The PDK used here is ASAP7 with modified .lib files: the timing, capacitance and power values were changed, while the .lef, .gds and wire RC files are unchanged. All results below are for the modified .lib, and differ from what the original PDK gives.

==> config.mk <==
export PLATFORM = asap7
export DESIGN_NAME = spi_master_param
export DESIGN_NICKNAME = d
export VERILOG_FILES = /design/src/rtl/spi_master_param.sv
export SDC_FILE = /design/constraint.sdc
export NUM_CORES = 1
export LEC_CHECK = 0
export ABC_AREA = 1
export BC_NLDM_LIB_FILES = /design/modified/asap7sc7p5t_AO_RVT_FF_nldm_211120.lib /design/modified/asap7sc7p5t_INVBUF_RVT_FF_nldm_220122.lib /design/modified/asap7sc7p5t_OA_RVT_FF_nldm_211120.lib /design/modified/asap7sc7p5t_SIMPLE_RVT_FF_nldm_211120.lib /design/modified/asap7sc7p5t_SEQ_RVT_FF_nldm_220123.lib
export BUFFER_PORTS_ARGS = -buffer_cell BUFx2_ASAP7_75t_R
export CAP_MARGIN = 30
export CORE_MARGIN = 1
export CORE_UTILIZATION = 58
export CORNER = BC
export DETAILED_ROUTE_END_ITERATION = 7
export PLACE_DENSITY = 0.8
export RECOVER_POWER = 50
export SYNTH_ARGS = -nofsm -noshare
export SYNTH_HDL_FRONTEND = slang
export SYNTH_SLANG_ARGS = --single-unit
==> constraint.sdc <==
# times in ps, capacitances in fF
create_clock -name clk_i -period 650 [get_ports clk_i]
set_input_delay 65 -clock clk_i [delete_from_list [all_inputs] [get_ports clk_i]]
set_output_delay 65 -clock clk_i [all_outputs]
set_load 1 [all_outputs]
==> src/rtl/spi_master_param.sv <==
// Parametrised full-duplex SPI master: configurable word width, SCLK divider,
// all four CPOL/CPHA modes, MSB/LSB-first order and multiple chip selects.
module spi_master_param #(
  parameter int unsigned DATA_W    = 8,
  parameter int unsigned CLK_DIV   = 2,
  parameter int unsigned CS_NUM    = 1,
  parameter int unsigned CS_W      = 1,
  parameter int unsigned LSB_FIRST = 0
) (
  input  logic              clk_i,
  input  logic              rst_i,
  input  logic              start_i,
  input  logic [1:0]        mode_bi,
  input  logic [CS_W-1:0]   cs_sel_bi,
  input  logic [DATA_W-1:0] data_in_bi,
  output logic              busy_o,
  output logic              done_o,
  output logic [DATA_W-1:0] data_out_bo,
  input  logic              spi_miso_i,
  output logic              spi_mosi_o,
  output logic              spi_sclk_o,
  output logic [CS_NUM-1:0] spi_cs_bo
);

  localparam int unsigned DIV_W    = (CLK_DIV > 1) ? $clog2(CLK_DIV) : 1;
  localparam int unsigned EDGE_NUM = 2 * DATA_W;
  localparam int unsigned EDGE_W   = $clog2(EDGE_NUM + 1);

  typedef enum logic [2:0] {
    ST_IDLE  = 3'd0,
    ST_SETUP = 3'd1,
    ST_XFER  = 3'd2,
    ST_HOLD  = 3'd3,
    ST_GAP   = 3'd4
  } state_t;

  state_t              state_q, state_d;
  logic [DIV_W-1:0]    div_cnt_q, div_cnt_d;
  logic [EDGE_W-1:0]   edge_cnt_q, edge_cnt_d;
  logic [DATA_W-1:0]   tx_sr_q, tx_sr_d;
  logic [DATA_W-1:0]   rx_sr_q, rx_sr_d;
  logic [DATA_W-1:0]   data_out_q, data_out_d;
  logic                cpha_q, cpha_d;
  logic                busy_q, busy_d;
  logic                done_q, done_d;
  logic                mosi_q, mosi_d;
  logic                sclk_q, sclk_d;
  logic [CS_NUM-1:0]   cs_q, cs_d;

  logic div_last;
  logic leading;
  logic last_edge;
  logic cs_ok;

  // Bit that leaves the word first in the configured order.
  function automatic logic head_bit(input logic [DATA_W-1:0] w);
    return (LSB_FIRST != 0) ? w[0] : w[DATA_W-1];
  endfunction

  function automatic logic [DATA_W-1:0] shift_out(input logic [DATA_W-1:0] w);
    return (LSB_FIRST != 0) ? (w >> 1) : (w << 1);
  endfunction

  // Received bits enter at the opposite end so the final word is never reversed.
  function automatic logic [DATA_W-1:0] shift_in(input logic [DATA_W-1:0] w, input logic b);
    return (LSB_FIRST != 0) ? {b, w[DATA_W-1:1]} : {w[DATA_W-2:0], b};
  endfunction

  function automatic logic [CS_NUM-1:0] cs_decode(input logic [CS_W-1:0] sel);
    logic [CS_NUM-1:0] m;
    m = '1;
    for (int unsigned i = 0; i < CS_NUM; i++) begin
      if (32'(sel) == i) m[i] = 1'b0;
    end
    return m;
  endfunction

  assign div_last  = (div_cnt_q == DIV_W'(CLK_DIV - 1));
  assign leading   = ~edge_cnt_q[0];
  assign last_edge = (edge_cnt_q == EDGE_W'(EDGE_NUM - 1));
  assign cs_ok     = (32'(cs_sel_bi) < CS_NUM);

  // State register with synchronous reset.
  always_ff @(posedge clk_i) begin
    if (rst_i) begin
      state_q    <= ST_IDLE;
      div_cnt_q  <= '0;
      edge_cnt_q <= '0;
      tx_sr_q    <= '0;
      rx_sr_q    <= '0;
      data_out_q <= '0;
      cpha_q     <= 1'b0;
      busy_q     <= 1'b0;
      done_q     <= 1'b0;
      mosi_q     <= 1'b0;
      sclk_q     <= 1'b0;
      cs_q       <= '1;
    end else begin
      state_q    <= state_d;
      div_cnt_q  <= div_cnt_d;
      edge_cnt_q <= edge_cnt_d;
      tx_sr_q    <= tx_sr_d;
      rx_sr_q    <= rx_sr_d;
      data_out_q <= data_out_d;
      cpha_q     <= cpha_d;
      busy_q     <= busy_d;
      done_q     <= done_d;
      mosi_q     <= mosi_d;
      sclk_q     <= sclk_d;
      cs_q       <= cs_d;
    end
  end

  // Next-state and registered-output logic.
  always_comb begin
    state_d    = state_q;
    div_cnt_d  = div_cnt_q;
    edge_cnt_d = edge_cnt_q;
    tx_sr_d    = tx_sr_q;
    rx_sr_d    = rx_sr_q;
    data_out_d = data_out_q;
    cpha_d     = cpha_q;
    busy_d     = busy_q;
    done_d     = 1'b0;
    mosi_d     = mosi_q;
    sclk_d     = sclk_q;
    cs_d       = cs_q;

    case (state_q)
      ST_IDLE: begin
        sclk_d = mode_bi[1];
        if (start_i && cs_ok) begin
          state_d    = ST_SETUP;
          busy_d     = 1'b1;
          cpha_d     = mode_bi[0];
          cs_d       = cs_decode(cs_sel_bi);
          div_cnt_d  = '0;
          edge_cnt_d = '0;
          rx_sr_d    = '0;
          // CPHA=0 must have the first bit on the line before the first edge.
          if (mode_bi[0]) begin
            mosi_d  = 1'b0;
            tx_sr_d = data_in_bi;
          end else begin
            mosi_d  = head_bit(data_in_bi);
            tx_sr_d = shift_out(data_in_bi);
          end
        end
      end

      ST_SETUP: begin
        if (div_last) begin
          div_cnt_d = '0;
          state_d   = ST_XFER;
        end else begin
          div_cnt_d = div_cnt_q + DIV_W'(1);
        end
      end

      ST_XFER: begin
        if (div_last) begin
          div_cnt_d  = '0;
          sclk_d     = ~sclk_q;
          edge_cnt_d = edge_cnt_q + EDGE_W'(1);
          // Sample on leading edges for CPHA=0, trailing edges for CPHA=1; drive on the other.
          if (leading ^ cpha_q) begin
            rx_sr_d = shift_in(rx_sr_q, spi_miso_i);
          end else if (!last_edge) begin
            mosi_d  = head_bit(tx_sr_q);
            tx_sr_d = shift_out(tx_sr_q);
          end
          if (last_edge) state_d = ST_HOLD;
        end else begin
          div_cnt_d = div_cnt_q + DIV_W'(1);
        end
      end

      ST_HOLD: begin
        if (div_last) begin
          div_cnt_d = '0;
          state_d   = ST_GAP;
          cs_d      = '1;
          mosi_d    = 1'b0;
        end else begin
          div_cnt_d = div_cnt_q + DIV_W'(1);
        end
      end

      ST_GAP: begin
        if (div_last) begin
          div_cnt_d  = '0;
          state_d    = ST_IDLE;
          done_d     = 1'b1;
          data_out_d = rx_sr_q;
          busy_d     = 1'b0;
        end else begin
          div_cnt_d = div_cnt_q + DIV_W'(1);
        end
      end

      default: begin
        state_d = ST_IDLE;
      end
    endcase
  end

  assign busy_o      = busy_q;
  assign done_o      = done_q;
  assign data_out_bo = data_out_q;
  assign spi_mosi_o  = mosi_q;
  assign spi_sclk_o  = sclk_q;
  assign spi_cs_bo   = cs_q;

endmodule

==> asap7_excerpts/config.mk <==
# Some lines of asap7/config.mk
# A value set with ?= is a default, which the design's own settings replace.
export DONT_USE_CELLS          = *x1p*_ASAP7* *xp*_ASAP7*
export DONT_USE_CELLS          += SDF* ICG*
export MIN_ROUTING_LAYER       ?= M2
export MIN_CLK_ROUTING_LAYER   ?= M4
export MAX_ROUTING_LAYER       ?= M7
==> asap7_excerpts/tech.lef <==
# Some lines of asap7/lef/asap7_tech_1x_201209.lef
LAYER M2
  TYPE ROUTING ;
  DIRECTION HORIZONTAL ;
  WIDTH 0.018 ;
  PITCH 0.045 0.036 ;
END M2
LAYER M3
  TYPE ROUTING ;
  DIRECTION VERTICAL ;
  PITCH 0.036 ;
  WIDTH 0.018 ;
END M3
LAYER M4
  TYPE ROUTING ;
  DIRECTION HORIZONTAL ;
  PITCH 0.048 ;
  WIDTH 0.024 ;
END M4
LAYER M5
  TYPE ROUTING ;
  DIRECTION VERTICAL ;
  PITCH 0.048 ;
  WIDTH 0.024 ;
END M5
LAYER M6
  TYPE ROUTING ;
  DIRECTION HORIZONTAL ;
  PITCH 0.064 ;
  WIDTH 0.032 ;
END M6
LAYER M7
  TYPE ROUTING ;
  DIRECTION VERTICAL ;
  PITCH 0.064 ;
  WIDTH 0.032 ;
  TYPE ROUTING ;
  DIRECTION VERTICAL ;
END M7
# Some lines of asap7/lef/asap7sc7p5t_28_R_1x_220121a.lef
SITE asap7sc7p5t
  CLASS CORE ;
  SIZE 0.054 BY 0.270 ;
END asap7sc7p5t
==> asap7_excerpts/setRC.tcl <==
# Some lines of asap7/setRC.tcl
# Resistance in kohm and capacitance in fF, per um of wire. Final timing uses extracted values instead.
set_layer_rc -layer M2 -resistance 4.62311E-02 -capacitance 1.84542E-01
set_layer_rc -layer M3 -resistance 3.63251E-02 -capacitance 1.53955E-01
set_layer_rc -layer M4 -resistance 2.03083E-02 -capacitance 1.89434E-01
set_layer_rc -layer M5 -resistance 1.93005E-02 -capacitance 1.71593E-01
set_layer_rc -layer M6 -resistance 1.18619E-02 -capacitance 1.76146E-01
set_layer_rc -layer M7 -resistance 1.25311E-02 -capacitance 1.47030E-01
set_wire_rc -signal -resistance 3.23151E-02 -capacitance 1.73323E-01
set_wire_rc -clock -resistance 5.13971E-02 -capacitance 1.44549E-01
==> asap7_excerpts/modified/cells.lib <==
/* Modified .lib (not the original ASAP7 values) */
/* Excerpt of the modified library that the flow read. It holds, for a selection of cell families,
   the type with the most instances after synthesis of run 1. Some cells of the worst setup path
   after synthesis of run 1 are included. Delay tables are given for some arcs of that path, cut to
   the rows and columns near its slews and loads. The other tables are samples, cut to their first
   index points. All files have the units and conditions of the first. Everything else is left out.
   */
/* /design/modified/asap7sc7p5t_AO_RVT_FF_nldm_211120.lib (modified) */
library (asap7sc7p5t_AO_RVT_FF_nldm_211120) {
  delay_model : table_lookup;
  capacitive_load_unit (1,ff);
  leakage_power_unit : "1pW";
  time_unit : "1ps";
  voltage_unit : "1V";
  nom_voltage : 0.77;
  lu_table_template (delay_template_7x7_x1) {
    variable_1 : input_net_transition;
    variable_2 : total_output_net_capacitance;
  }
  power_lut_template (power_template_7x7_x1) {
    variable_1 : input_transition_time;
    variable_2 : total_output_net_capacitance;
  }
  cell (AO21x1_ASAP7_75t_R) {
    area : 0.08748;
    pin (Y) {
      direction : output;
      function : "(A1 * A2) + (B)";
      timing () {
        related_pin : "A1";
        timing_sense : positive_unate;
        timing_type : combinational;
        cell_fall (delay_template_7x7_x1) {
          index_1 ("5, 10, 20, 40");
          index_2 ("0.72, 1.44");
          values ( \
            "17.9639, 20.7158", \
            "19.8445, 22.5947", \
            "23.4686, 26.2414", \
            "28.7712, 31.6063" \
          );
        }
      }
    }
    pin (A1) {
      direction : input;
      capacitance : 0.638608;
      rise_capacitance : 0.638608;
      fall_capacitance : 0.629945;
    }
    pin (A2) {
      direction : input;
      capacitance : 0.653198;
      rise_capacitance : 0.653198;
      fall_capacitance : 0.653021;
    }
    pin (B) {
      direction : input;
      capacitance : 0.653497;
      rise_capacitance : 0.645623;
      fall_capacitance : 0.653497;
    }
  }
  cell (AOI21x1_ASAP7_75t_R) {
    area : 0.11664;
    leakage_power () {
      value : 32.317;
    }
    pin (Y) {
      direction : output;
      function : "(!A1 * !B) + (!A2 * !B)";
      internal_power () {
        related_pin : "B";
        when : "(!A1 * !A2)";
        rise_power (power_template_7x7_x1) {
          index_1 ("5, 10");
          index_2 ("0.36, 0.72");
          values ( \
            "0.217616, 0.22082", \
            "0.213954, 0.215731" \
          );
        }
      }
    }
    pin (A1) {
      direction : input;
      capacitance : 1.27698;
      rise_capacitance : 1.25998;
      fall_capacitance : 1.27698;
    }
    pin (A2) {
      direction : input;
      capacitance : 1.12246;
      rise_capacitance : 1.12151;
      fall_capacitance : 1.12246;
    }
    pin (B) {
      direction : input;
      capacitance : 1.27887;
      rise_capacitance : 1.27887;
      fall_capacitance : 1.2763;
    }
  }
}
/* /design/modified/asap7sc7p5t_INVBUF_RVT_FF_nldm_220122.lib (modified) */
library (asap7sc7p5t_INVBUF_RVT_FF_nldm_211120) {
  lu_table_template (delay_template_7x7_x1) {
    variable_1 : input_net_transition;
    variable_2 : total_output_net_capacitance;
  }
  cell (BUFx2_ASAP7_75t_R) {
    area : 0.0729;
    leakage_power () {
      value : 29.5727;
    }
    pin (Y) {
      direction : output;
      function : "A";
    }
    pin (A) {
      direction : input;
      capacitance : 0.536649;
      rise_capacitance : 0.536649;
      fall_capacitance : 0.536337;
    }
  }
  cell (BUFx4f_ASAP7_75t_R) {
    area : 0.11664;
    pin (Y) {
      direction : output;
      function : "A";
      timing () {
        related_pin : "A";
        timing_sense : positive_unate;
        timing_type : combinational;
        cell_fall (delay_template_7x7_x1) {
          index_1 ("10, 20");
          index_2 ("5.76, 11.52, 23.04");
          values ( \
            "20.2043, 24.7631, 33.2018", \
            "23.8544, 28.4314, 36.8207" \
          );
        }
      }
    }
    pin (A) {
      direction : input;
      capacitance : 1.01365;
      rise_capacitance : 1.01365;
      fall_capacitance : 1.01313;
    }
  }
  cell (INVx1_ASAP7_75t_R) {
    area : 0.04374;
    leakage_power () {
      value : 18.9174;
    }
    pin (Y) {
      direction : output;
      function : "!A";
    }
    pin (A) {
      direction : input;
      capacitance : 0.512787;
      rise_capacitance : 0.512759;
      fall_capacitance : 0.512787;
    }
  }
  cell (INVx3_ASAP7_75t_R) {
    area : 0.0729;
    pin (Y) {
      direction : output;
      function : "!A";
      timing () {
        related_pin : "A";
        timing_sense : negative_unate;
        timing_type : combinational;
        cell_fall (delay_template_7x7_x1) {
          index_1 ("20, 40, 80");
          index_2 ("1.44, 2.88");
          values ( \
            "8.36099, 11.3671", \
            "10.374, 14.3197", \
            "12.6432, 17.907" \
          );
        }
      }
    }
    pin (A) {
      direction : input;
      capacitance : 1.46959;
      rise_capacitance : 1.469;
      fall_capacitance : 1.46959;
    }
  }
}
/* /design/modified/asap7sc7p5t_OA_RVT_FF_nldm_211120.lib (modified) */
library (asap7sc7p5t_OA_RVT_FF_nldm_211120) {
  lu_table_template (delay_template_7x7_x1) {
    variable_1 : input_net_transition;
    variable_2 : total_output_net_capacitance;
  }
  cell (OAI21x1_ASAP7_75t_R) {
    area : 0.11664;
    leakage_power () {
      value : 65.9337;
    }
    pin (Y) {
      direction : output;
      function : "(!A1 * !A2) + (!B)";
      timing () {
        related_pin : "A1";
        timing_sense : negative_unate;
        timing_type : combinational;
        cell_rise (delay_template_7x7_x1) {
          index_1 ("5, 10");
          index_2 ("0.72, 1.44");
          values ( \
            "11.0549, 13.8331", \
            "13.2378, 15.9723" \
          );
        }
      }
    }
    pin (A1) {
      direction : input;
      capacitance : 1.36313;
      rise_capacitance : 1.36313;
      fall_capacitance : 1.34741;
    }
    pin (A2) {
      direction : input;
      capacitance : 1.18681;
      rise_capacitance : 1.18537;
      fall_capacitance : 1.18681;
    }
    pin (B) {
      direction : input;
      capacitance : 1.51678;
      rise_capacitance : 1.5161;
      fall_capacitance : 1.51678;
    }
  }
}
/* /design/modified/asap7sc7p5t_SIMPLE_RVT_FF_nldm_211120.lib (modified) */
library (asap7sc7p5t_SIMPLE_RVT_FF_nldm_250407) {
  lu_table_template (delay_template_7x7) {
    variable_1 : input_net_transition;
    variable_2 : total_output_net_capacitance;
  }
  power_lut_template (power_template_7x7) {
    variable_1 : input_transition_time;
    variable_2 : total_output_net_capacitance;
  }
  cell (AND3x1_ASAP7_75t_R) {
    area : 0.08748;
    cell_leakage_power : 38.6894;
    leakage_power () {
      value : 38.6894;
    }
    pin (Y) {
      direction : output;
      function : "(A * B * C)";
      timing () {
        related_pin : "A";
        timing_sense : positive_unate;
        timing_type : combinational;
        cell_rise (delay_template_7x7) {
          index_1 ("5, 10");
          index_2 ("0.72, 1.44");
          values ( \
            "28.0602, 32.6207", \
            "30.2972, 34.8323" \
          );
        }
      }
    }
    pin (A) {
      direction : input;
      capacitance : 0.712121;
      rise_capacitance : 0.71114;
      fall_capacitance : 0.712121;
    }
    pin (B) {
      direction : input;
      capacitance : 0.667567;
      rise_capacitance : 0.667567;
      fall_capacitance : 0.655391;
    }
    pin (C) {
      direction : input;
      capacitance : 0.703505;
      rise_capacitance : 0.703505;
      fall_capacitance : 0.690491;
    }
  }
  cell (NAND2x1_ASAP7_75t_R) {
    area : 0.08748;
    cell_leakage_power : 37.9719;
    leakage_power () {
      value : 37.9719;
    }
    pin (Y) {
      direction : output;
      function : "(!A) + (!B)";
      internal_power () {
        related_pin : "B";
        rise_power (power_template_7x7) {
          index_1 ("5, 10");
          index_2 ("0.72, 1.44, 2.88");
          values ( \
            "0.160575, 0.17556, 0.189272", \
            "0.146454, 0.159455, 0.174578" \
          );
        }
      }
    }
    pin (A) {
      direction : input;
      capacitance : 1.0574;
      rise_capacitance : 1.0574;
      fall_capacitance : 1.0244;
    }
    pin (B) {
      direction : input;
      capacitance : 1.05894;
      rise_capacitance : 1.05736;
      fall_capacitance : 1.05894;
    }
  }
  cell (NAND2x2_ASAP7_75t_R) {
    area : 0.1458;
    pin (Y) {
      direction : output;
      function : "(!A) + (!B)";
      timing () {
        related_pin : "A";
        timing_sense : negative_unate;
        timing_type : combinational;
        cell_fall (delay_template_7x7) {
          index_1 ("20, 40, 80");
          index_2 ("2.88, 5.76, 11.52");
          values ( \
            "11.5909, 15.763, 23.2159", \
            "13.8161, 18.8287, 27.3367", \
            "16.0816, 22.7214, 33.1812" \
          );
        }
      }
    }
    pin (A) {
      direction : input;
      capacitance : 2.05711;
      rise_capacitance : 2.05711;
      fall_capacitance : 1.99547;
    }
    pin (B) {
      direction : input;
      capacitance : 2.17732;
      rise_capacitance : 2.17359;
      fall_capacitance : 2.17732;
    }
  }
  cell (NOR2x1_ASAP7_75t_R) {
    area : 0.08748;
    cell_leakage_power : 16.0555;
    leakage_power () {
      value : 16.0555;
    }
    pin (Y) {
      direction : output;
      function : "(!A * !B)";
      timing () {
        related_pin : "A";
        timing_sense : negative_unate;
        timing_type : combinational;
        cell_rise (delay_template_7x7) {
          index_1 ("5, 10, 20, 40");
          index_2 ("0.72, 1.44");
          values ( \
            "10.9144, 13.9532", \
            "12.8749, 16.0107", \
            "15.4006, 19.1393", \
            "18.7949, 23.3951" \
          );
        }
      }
    }
    pin (A) {
      direction : input;
      capacitance : 0.91513;
      rise_capacitance : 0.88431;
      fall_capacitance : 0.91513;
    }
    pin (B) {
      direction : input;
      capacitance : 0.92752;
      rise_capacitance : 0.92752;
      fall_capacitance : 0.925873;
    }
  }
  cell (OR2x2_ASAP7_75t_R) {
    area : 0.08748;
    cell_leakage_power : 41.6516;
    leakage_power () {
      value : 41.6516;
    }
    pin (Y) {
      direction : output;
      function : "(A) + (B)";
      timing () {
        related_pin : "A";
        timing_sense : positive_unate;
        timing_type : combinational;
        cell_rise (delay_template_7x7) {
          index_1 ("5, 10");
          index_2 ("1.44, 2.88");
          values ( \
            "18.9973, 22.1299", \
            "21.0731, 24.1975" \
          );
        }
      }
    }
    pin (A) {
      direction : input;
      capacitance : 0.43633;
      rise_capacitance : 0.426748;
      fall_capacitance : 0.43633;
    }
    pin (B) {
      direction : input;
      capacitance : 0.434752;
      rise_capacitance : 0.434752;
      fall_capacitance : 0.434318;
    }
  }
  cell (XOR2x2_ASAP7_75t_R) {
    area : 0.16038;
    cell_leakage_power : 93.0548;
    leakage_power () {
      value : 93.0548;
    }
    pin (Y) {
      direction : output;
      function : "(A * !B) + (!A * B)";
      timing () {
        related_pin : "A";
        timing_sense : non_unate;
        timing_type : combinational;
        cell_rise (delay_template_7x7) {
          index_1 ("5, 10, 20");
          index_2 ("1.44, 2.88");
          values ( \
            "35.2064, 39.1465", \
            "37.4427, 41.3892", \
            "41.3321, 45.2818" \
          );
        }
      }
    }
    pin (A) {
      direction : input;
      capacitance : 0.955993;
      rise_capacitance : 0.88197;
      fall_capacitance : 0.955993;
    }
    pin (B) {
      direction : input;
      capacitance : 1.03847;
      rise_capacitance : 1.03847;
      fall_capacitance : 1.03219;
    }
  }
}
/* /design/modified/asap7sc7p5t_SEQ_RVT_FF_nldm_220123.lib (modified) */
library (asap7sc7p5t_SEQ_RVT_FF_nldm_220123) {
  lu_table_template (delay_template_7x7) {
    variable_1 : input_net_transition;
    variable_2 : total_output_net_capacitance;
  }
  power_lut_template (passive_power_template_7x1) {
    variable_1 : input_transition_time;
  }
  cell (DFFHQNx1_ASAP7_75t_R) {
    area : 0.2916;
    leakage_power () {
      value : 88.9118;
    }
    pin (QN) {
      direction : output;
      function : "IQN";
      timing () {
        related_pin : "CLK";
        timing_sense : non_unate;
        timing_type : rising_edge;
        cell_rise (delay_template_7x7) {
          index_1 ("5, 10, 20");
          index_2 ("0.72, 1.44");
          values ( \
            "41.5185, 45.616", \
            "43.4532, 47.5017", \
            "46.6068, 50.7067" \
          );
        }
      }
    }
    pin (CLK) {
      direction : input;
      capacitance : 0.475029;
      rise_capacitance : 0.470879;
      fall_capacitance : 0.475029;
      internal_power () {
        when : "(!D * !QN)";
        fall_power (passive_power_template_7x1) {
          index_1 ("5, 10");
          values ( \
            "0.489058, 0.485111" \
          );
        }
      }
    }
    pin (D) {
      direction : input;
      capacitance : 0.565429;
      rise_capacitance : 0.565429;
      fall_capacitance : 0.563523;
    }
    ff (IQN,IQNN) {
      clocked_on : "CLK";
      next_state : "!D";
    }
  }
}
(results with the modified .lib)
=== Use of the excerpt's cells after synthesis of run 1 ===
{| class="wikitable"
|+ Instances and area
! cell !! count !! area of all instances (µm²)
|-
| AOI21x1 || 41 || 4.782
|-
| AO21x1 || 40 || 3.499
|-
| INVx1 || 40 || 1.750
|-
| DFFHQNx1 || 39 || 11.372
|-
| NAND2x1 || 32 || 2.799
|-
| NOR2x1 || 25 || 2.187
|-
| OAI21x1 || 12 || 1.400
|-
| BUFx2 || 8 || 0.583
|-
| NAND2x2 || 3 || 0.437
|-
| AND3x1 || 2 || 0.175
|-
| OR2x2 || 2 || 0.175
|-
| XOR2x2 || 1 || 0.160
|-
| BUFx4f || 1 || 0.117
|-
| INVx3 || 1 || 0.073
|-
| types not in the excerpt (11) || 32 || 4.126
|-
| total || 279 || 33.636
|}

=== Cell delays on the worst setup path before layout of run 1 ===
OpenSTA, ideal clock, no wires.

* Path type: input to register
* Input arrival: 65.0 ps

{| class="wikitable"
|+ Arcs
! cell !! arc !! edges !! input transition (ps) !! load (fF) !! arc delay (ps)
|-
| INVx1 || A to Y || fall to rise || 0.0 || 0.93 || 5.8
|-
| NOR2x1 || B to Y || rise to fall || 8.7 || 2.70 || 18.7
|-
| INVx1 || A to Y || fall to rise || 27.1 || 2.98 || 25.2
|-
| NAND2x2 || A to Y || rise to fall || 32.7 || 3.83 || 14.6
|-
| NAND2x2 || B to Y || fall to rise || 19.9 || 5.33 || 20.4
|-
| INVx3 || A to Y || rise to fall || 31.2 || 2.88 || 13.0
|-
| BUFx4f || A to Y || fall to fall || 16.0 || 6.30 || 22.8
|-
| AO21x1 || A1 to Y || fall to fall || 13.7 || 0.92 || 21.9
|-
| NOR2x1 || A to Y || fall to rise || 10.6 || 0.57 || 12.3
|}

* Arrival: 219.8 ps
* Data required time: 632.1 ps
* Setup slack: 412.3 ps

(results with the modified .lib)
==> results.yml, run 1 <==
run_status:
  status: "finished, final reports clean"
grt:
  grt.total_usage_pct: 7.42
  grt_pass1_vias: 2153
  grt_pass1_wl_um: 875
  grt_overflow: 0
  grt_max_degree: 40
power:
  seqPwrFrac_pct: 34.2
  switching_power_w: 0.000133
  powerDensity_nw_per_um2: 6870
  power_report.internal_total_w: 0.000117
  clock_power_share_pct: 17.9
  switching_share_pct: 53.2
  ir_worst_vdd_mv: 1.72
  p_leak_nw: 10.5
  combPwrFrac_pct: 47.9
detailed_routing:
  viasPerCell: 6.21
  wl_m2_um: 200
  wirelength_um: 506
  wl_m4_um: 24
  vias: 2187
  ant_nets: 0
  drcViolationCount: 0
  drt_iter0_markers: 20
  wire_per_inst_um: 1.44
  drtPass1Iterations: 2
  m3_wirelength_um: 264
floorplan:
  design.core.area_um2: 55.1
  die-area_um2: 92.4
  fp.dieW_um: 9.62
  start_util_pct: 61.0
  fp.dieH_um: 9.62
  ios: 28
  row_count: 27
yosys:
  syn_inst: 279
  synth_nets: 294
  async_flop_share_pct: 0
  yosysWarnings: 1
  synth_seq_area_share_pct: 33.8
  synthDistinctLibCells: 25
  yosys_register_bits: 39
  synth.cell_area_um2: 33.6
  syn_avg_cell_area_um2: 0.121
  synthFlopType: "DFFHQNx1"
setup_path:
  end_kind: "register"
  critical_path_class: "reg -> reg"
  worst_ep_arrival_time_ps: 391
  start_kind: "register"
  critPathLaunch: "state_q[2]$_SDFFE_PP0P_"
  r2r-start: "state_q[2]$_SDFFE_PP0P_"
  cp_slowest_stage_delay_ps: 113
  crit_slowest_cell: "NAND2x1"
  cp_top_family: "simple AND/OR/NAND/NOR gates"
  worstPathRequired_ps: 690
  path_max_fanout: 16
  path_buf_inv: 0
  crit_path_cell_trace: "NAND2x2 -> NOR2x1 -> NAND2x1 -> AO21x1 -> AOI21x1"
sta:
  fin_crit_sh_pct: 54.0
  fin_crit_ps: 351
  tns_ps: 0
  fmax_ghz: 2.85
  rsz0062_at_grt: "false"
  hold_viol: 0
  fin_skew_ps: 4.65
  tightest_slew_ps: 190
  drv_slew: 0
  setup_viol: 0
  max-slew-margin-rel_pct: 40.8
  worst_hold_slack_ps: 47.1
clocking:
  cts_resized: 0
  insertion_delay_ps: 48
  cts_setup_buffers: 0
  cts_made_buffers: 5
  cts_sinks: 39
  h-tree-depth: 2
  clkTransAtPathRegs_ps: 32
  cts_buffer_depth: 2
  cts_tree: "done"
  postCtsHoldBufs: 0
  cts.root.buffer_cell: "BUFx2"
place:
  detailedPlacementHpwl_um: 372
  portBuffers: 27
  gp_congestion: 0.530
finish:
  finalNetCount: 312
  final_common_cell: "INVx1"
  syn_to_final_growth_pct: 8.45
  final_cell_mix: "42 x INVx1, 41 x AOI21x1, 40 x AO21x1"
  diodes: 0
  drive_gt1_share_pct: 16.4
hold_path:
  min_from: "rx_sr_q[7]$_SDFFE_PP0P_"
  worst_hold_path_type: "reg -> reg"
flow_run:
  cap_violations: 0
==> power by group through the flow <==
stage / Clock [W] / Sequential, W / Combinational, W
CTS: 0.0000458 / 0.0000856 / 0.000121
finish: 0.0000449 / 0.0000857 / 0.000120
global placement: 0 / 0.0000880 / 0.000119
global route: 0.0000486 / 0.0000865 / 0.000127
detailed placement: 0 / 0.0000881 / 0.000120
floorplan: 0 / 0.0000831 / 0.000120
==> final cells by class <==
class                      instances  area (µm²)
tap                               54        1.57
clock inverter                     2       0.117
clock buffer                       6       0.685
inverter                          44        2.01
multi-input combinational        180        18.7
timing repair buffer              27        1.97
sequential                        39        11.4
fill                             303        18.6
==> worst paths after layout <==
kind / end / slack, ps / cells after the start
setup / recovery: rx_sr_q[2]$_SDFFE_PP0P_ / 299 / 5
hold / removal: data_out_bo[7]$_SDFFE_PP0P_ / 47 / 1
setup reg to reg: rx_sr_q[2]$_SDFFE_PP0P_ / 299 / 5
hold reg to reg: data_out_bo[7]$_SDFFE_PP0P_ / 47 / 1
==> cell families (layout without fill, tap and decap cells) <==
| group | count (synthesis) | after routing | share of synthesized area, % |
|---|---|---|---|
| flops | 39 | 39 | 33.8 |
| simple gates | 81 | 81 | 24.8 |
| buf+inv | 60 | 79 | 10.4 |
| compound gates | 98 | 98 | 30.4 |
| xor+xnor | 1 | 1 | 0.477 |
==> registers in the layout, indices dropped and copies added (netlist names) <==
| signal | count |
|---|---|
| busy_o | 1 |
| cpha_q | 1 |
| data_out_bo | 8 |
| div_cnt_q | 1 |
| done_o | 1 |
| edge_cnt_q | 5 |
| rx_sr_q | 8 |
| spi_cs_bo | 1 |
| spi_mosi_o | 1 |
| spi_sclk_o | 1 |
| state_q | 3 |
| tx_sr_q | 8 |
==> stage by stage <==
step	setup slack (ps)	util, %	std cells	power [W]	cell area [µm²]
5_1_grt	285	66.2	352	0.000262	36.5
6_report	299	66.2	352	0.000251	36.5
3_3_place_gp	305	64.8	344	0.000208	35.7
2_1_floorplan	412	-	279	0.000203	33.6
4_1_cts	301	66.2	352	0.000252	36.5
3_5_place_dp	300	64.8	344	0.000209	35.7
==> cells in the mapped netlist, drive strengths merged, types with 2 or more instances <==
| cell type | n | share of area (%) |
|---|---|---|
| BUF | 16 | 4.4 |
| AO21 | 40 | 10 |
| OR2 | 2 | 0.52 |
| NOR2 | 26 | 6.9 |
| OAI21 | 12 | 4.2 |
| NAND2 | 35 | 9.6 |
| OA21 | 4 | 1.2 |
| AND3 | 2 | 0.52 |
| NAND3 | 13 | 6.2 |
| DFFHQN | 39 | 34 |
| AOI21 | 41 | 14 |
| INV | 44 | 6.0 |
==> per-layer routing <==
layer	GRT usage (%)	share of wire (%)
M4	2.33	4.7
M3	15.7	52
M2	15.5	40
M7	0	0
M6	0	0
M5	2.38	3.2
No activity file was read; power rests on OpenSTA's default activity.
==> run 2, diff against run 1 <==
- clock period: 650 -> 367 ps (I/O delays scaled with it)
(results with the modified .lib)
==> run 2 against run 1 <==
Flip-flop and latch count did not move; sequential power rose by 76%; final cell count up 1.1%; critical path depth up 3; highest routed layer unchanged; global-route usage rose by 0.059 points; fmax increased by 13%; setup slack lost 240 ps; non-clock buffer count is 4 higher; die area unchanged; sequential share of layout area fell by 0.34 points.
==> results.yml, run 2 (synthesized netlist as in run 1, its figures left out) <==
run_status:
  status: "finished, final reports clean"
finish:
  instances_no_fill: 356
  multi_input_area_um2: 18.7
  diodes: 0
  drive_gt1_share_pct: 17.5
  fill_cells: 321
  syn_to_final_growth_pct: 9.67
  regArea_um2: 11.4
  fin_area_um2: 36.9
  final_cell_mix: "41 x INVx1, 41 x AOI21x1, 40 x AO21x1"
  finalNetCount: 316
detailed_routing:
  drt_iter0_markers: 45
  wl_m4_um: 26
  vias: 2229
  drcViolationCount: 0
  wire_per_inst_um: 1.42
  ant_nets: 0
  wirelength_um: 506
  drtPass1Iterations: 4
  wl_m2_um: 214
  viasPerCell: 6.26
  m3_wirelength_um: 246
power:
  switching_power_w: 0.000243
  power_report.internal_total_w: 0.000212
  ir_worst_vdd_mv: 3.06
  powerDensity_nw_per_um2: 12300
  switching_share_pct: 53.4
  clock_power_share_pct: 19.5
  seqPwrFrac_pct: 33.2
  p_leak_nw: 10.7
  combPwrFrac_pct: 47.3
flow_run:
  cap_violations: 0
sta:
  fin_crit_sh_pct: 85.0
  tightest_slew_ps: 192
  fin_skew_ps: 4.00
  fin_crit_ps: 312
  fmax_ghz: 3.21
  worst_hold_slack_ps: 20.2
  drv_slew: 0
  hold_viol: 0
  setup_viol: 0
  rsz0062_at_grt: "false"
  max-slew-margin-rel_pct: 39.9
  tns_ps: 0
setup_path:
  path_max_fanout: 8
  start_kind: "register"
  worst_ep_arrival_time_ps: 348
  crit_path_cell_trace: "NAND2x1 -> NOR2x2 -> NAND2x2 -> NAND2x2 -> BUFx3 -> AOI21x1 -> NAND2x1 -> AOI21x1"
  end_kind: "register"
  crit_slowest_cell: "DFFHQNx1"
  cp_top_family: "simple AND/OR/NAND/NOR gates"
  cp_slowest_stage_delay_ps: 75
  path_buf_inv: 1
  critical_path_class: "reg -> reg"
  worstPathRequired_ps: 403
  r2r_setup_slack_ps: 55
place:
  dp_cells: 348
  post_dp_cell_area_um2: 36.0
  detailedPlacementHpwl_um: 375
  portBuffers: 27
  gp_congestion: 0.544
clocking:
  insertion_delay_ps: 49
  clkTransAtPathRegs_ps: 34
  cts_setup_buffers: 0
  h-tree-depth: 2
  cts_sinks: 39
  cts_tree: "done"
  cts_resized: 0
  cts.root.buffer_cell: "BUFx2"
  cts_made_buffers: 5
  cts_buffer_depth: 2
  postCtsHoldBufs: 0
grt:
  grt_overflow: 0
  grt_pass1_wl_um: 879
  grt_pass1_vias: 2131
  grt_max_degree: 40
  grt.total_usage_pct: 7.48
hold_path:
  worst_hold_path_type: "in -> reg"
floorplan:
  start_util_pct: 61.0
  die-area_um2: 92.4
  row_count: 27
  fp.dieW_um: 9.62
  ios: 28
  design.core.area_um2: 55.1
  fp.dieH_um: 9.62
==> run 2: cell types whose count changed in the layout (fill, tap and decap cells not counted) <==
cell     change
INVx8        +1
NAND2x1      +1
INVx4        +1
NAND2x2      -1
BUFx3        +4
INVx3        -1
INVx1        -1
==> run 2: area by class of cell <==
class / instances / share of cell area (%)
multi-input combinational: 180 / 50.7
sequential: 39 / 30.8
timing repair buffer: 31 / 6.28
inverter: 44 / 5.45
tap: 54 / 4.27
clock buffer: 6 / 1.86
clock inverter: 2 / 0.632
==> run 2: power groups by stage <==
stage / Sequential, W / Combinational [W] / Clock, W
finish: 0.000151 / 0.000215 / 0.0000888
global route: 0.000153 / 0.000228 / 0.0000946
CTS: 0.000152 / 0.000217 / 0.0000897
detailed placement: 0.000156 / 0.000217 / 0
global placement: 0.000156 / 0.000215 / 0
floorplan: 0.000147 / 0.000212 / 0
==> run 2: worst register-to-register path, stage delays in order (launching register included) <==
cell and delay [ps]:
DFFHQNx1 75, NAND2x1 43, NOR2x2 28, NAND2x2 22, NAND2x2 22, BUFx3 35, AOI21x1 43, NAND2x1 18
AOI21x1 14
==> run 2: final timing paths <==
| check | startpoint | endpoint | cells past startpoint |
|---|---|---|---|
| max | state_q[2]$_SDFFE_PP0P_ | tx_sr_q[7]$_SDFFE_PP0P_ | 8 |
| min | mode_bi[1] | spi_sclk_o$_SDFFE_PP0P_ | 4 |
| max reg2reg | state_q[2]$_SDFFE_PP0P_ | tx_sr_q[7]$_SDFFE_PP0P_ | 8 |
| min reg2reg | rx_sr_q[7]$_SDFFE_PP0P_ | data_out_bo[7]$_SDFFE_PP0P_ | 1 |
==> run 2: routing by layer <==
metal	global-route usage [%]	vias to the layer above	share of wire, %
M7	0	-	0
M6	0	0	0
M5	2.53	0	3.6
M4	2.60	21	5.1
M3	15.2	63	49
M2	16.1	1207	42
M1	-	938	-
==> run 2: metrics by stage <==
stage          worst slack (ps)  power (W)  util [%]
6_report                   55.2   0.000455      66.9
2_1_floorplan               133   0.000359         -
4_1_cts                    65.1   0.000459      67.1
3_5_place_dp               74.8   0.000373      65.4
5_1_grt                    43.8   0.000475      66.9
3_3_place_gp               77.4   0.000371      65.4
==> run 3, diff against run 2 <==
- clock period: 367 -> 310 ps (I/O delays scaled with it)
(results with the modified .lib)
==> run 3 against run 2 <==
Routed wire length grew 3.8%; register-to-register slack got worse by 14 ps; combinational power rose by 20%; total power rose by 17%; clock power up 7.3%; sequential share of layout area is 0.21 points lower; sequential power increased by 19%; critical endpoint is now state_q[2]$_SDFFE_PP0P_; final cell count grew 1.1%; largest cell class unchanged; global-route usage increased by 0.29 points; first-iteration DRC count down 6.7%.
==> results.yml, run 3 (synthesized netlist as in run 1, its figures left out) <==
detailed_routing:
  wirelength_um: 525
  drtPass1Iterations: 3
  viasPerCell: 6.21
  drcViolationCount: 0
  ant_nets: 0
  wire_per_inst_um: 1.46
  vias: 2234
  wl_m2_um: 213
  wl_m4_um: 40
  drt_iter0_markers: 42
  m3_wirelength_um: 250
grt:
  grt_pass1_vias: 2129
  grt_pass1_wl_um: 904
  grt.total_usage_pct: 7.77
  grt_overflow: 0
  grt_max_degree: 35
finish:
  fill_cells: 324
  syn_to_final_growth_pct: 10.4
  final_util_pct: 67.4
  drive_gt1_share_pct: 19.0
  final_cell_mix: "41 x INVx1, 41 x AOI21x1, 40 x AO21x1"
  diodes: 0
  finalNetCount: 320
clocking:
  cts_resized: 0
  cts_tree: "done"
  postCtsHoldBufs: 0
  h-tree-depth: 2
  cts_buffer_depth: 2
  cts.root.buffer_cell: "BUFx2"
  insertion_delay_ps: 48
  cts_setup_buffers: 0
  cts_made_buffers: 5
  cts_sinks: 39
  clkTransAtPathRegs_ps: 31
floorplan:
  fp.dieW_um: 9.62
  row_count: 27
  ios: 28
  start_util_pct: 61.0
  design.core.area_um2: 55.1
  fp.dieH_um: 9.62
  die-area_um2: 92.4
setup_path:
  reg2regPathDepth: 7
  end_kind: "register"
  start_kind: "register"
  critical_path_class: "reg -> reg"
  r2r_setup_slack_ps: 41
  critPathLaunch: "state_q[0]$_SDFFE_PP0P_"
  rr_endpoint: "state_q[2]$_SDFFE_PP0P_"
  r2r-start: "state_q[0]$_SDFFE_PP0P_"
  worst_ep_arrival_time_ps: 314
  worstPathRequired_ps: 355
  path_max_fanout: 12
power:
  powerDensity_nw_per_um2: 14300
  ir_worst_vdd_mv: 3.65
  p_leak_nw: 10.8
place:
  portBuffers: 27
  detailedPlacementHpwl_um: 392
  gp_congestion: 0.541
sta:
  fin_crit_sh_pct: 86.8
  hold_viol: 0
  tightest_slew_ps: 163
  rsz0062_at_grt: "false"
  tns_ps: 0
  fin_crit_ps: 269
  setup_viol: 0
  max-slew-margin-rel_pct: 49.1
  fin_skew_ps: 3.56
  fmax_ghz: 3.71
  drv_slew: 0
hold_path:
  min_from: "mode_bi[1]"
  whs_endpoint: "spi_sclk_o$_SDFFE_PP0P_"
  worst_hold_path.num_cells: 4
  worst_hold_path_type: "in -> reg"
run_status:
  status: "finished, final reports clean"
flow_run:
  cap_violations: 0
-- run 3: cell types whose count changed in the layout (fill, tap and decap cells not counted), sizes merged --
cell,change
BUF,+4
-- run 3: power by group --
group,switching [W],internal (W)
registers,0.0000222,0.000156
clock network,0.0000627,0.0000326
logic,0.000198,0.0000595
-- run 3: area by class of cell --
type	count	area, µm²	share of cell area (%)
Inverter	44	2.03	5.46
Timing Repair Buffer	35	2.61	7.03
Multi-Input combinational cell	180	18.7	50.5
Clock buffer	6	0.685	1.85
Tap cell	54	1.57	4.24
Clock inverter	2	0.117	0.314
Sequential cell	39	11.4	30.6
-- run 3: through the flow --
stage | total power [W] | cell area, µm² | hold slack [ps] | instances | setup slack [ps]
floorplan | 0.000425 | 33.6 | 42.7 | 279 | 75.9
global placement | 0.000441 | 36.4 | 46.0 | 352 | 54.9
detailed placement | 0.000443 | 36.4 | 46.2 | 352 | 52.1
CTS | 0.000535 | 37.2 | 13.7 | 360 | 47.1
global route | 0.000555 | 37.1 | 13.2 | 360 | 30.4
finish | 0.000532 | 37.1 | 14.4 | 360 | 40.8
-- run 3: worst max-delay path by stage --
stage / end / cells past startpoint
finish: state_q[2]$_SDFFE_PP0P_ / 7
global route: state_q[2]$_SDFFE_PP0P_ / 7
detailed placement: edge_cnt_q[3]$_SDFFE_PP0P_ / 7
CTS: rx_sr_q[3]$_SDFFE_PP0P_ / 7
global placement: edge_cnt_q[3]$_SDFFE_PP0P_ / 7
floorplan: rx_sr_q[6]$_SDFFE_PP0P_ / 6
-- run 3: metal layers --
| metal | up-vias | global-route usage, % | part of all wire [%] |
|---|---|---|---|
| M1 | 946 | - | - |
| M2 | 1174 | 17.0 | 41 |
| M3 | 88 | 15.2 | 48 |
| M4 | 26 | 2.83 | 7.6 |
| M5 | 0 | 2.95 | 4.0 |
| M6 | 0 | 0 | 0 |
| M7 | - | 0 | 0 |
-- run 3: critical path, stage by stage, from the launching register on --
cell and delay [ps]:
DFFHQNx1 69, NAND2x2 32, NOR2x1 17, BUFx2 41
NAND2x1 35, INVx1 32, OAI21x1 26, AOI21x1 11
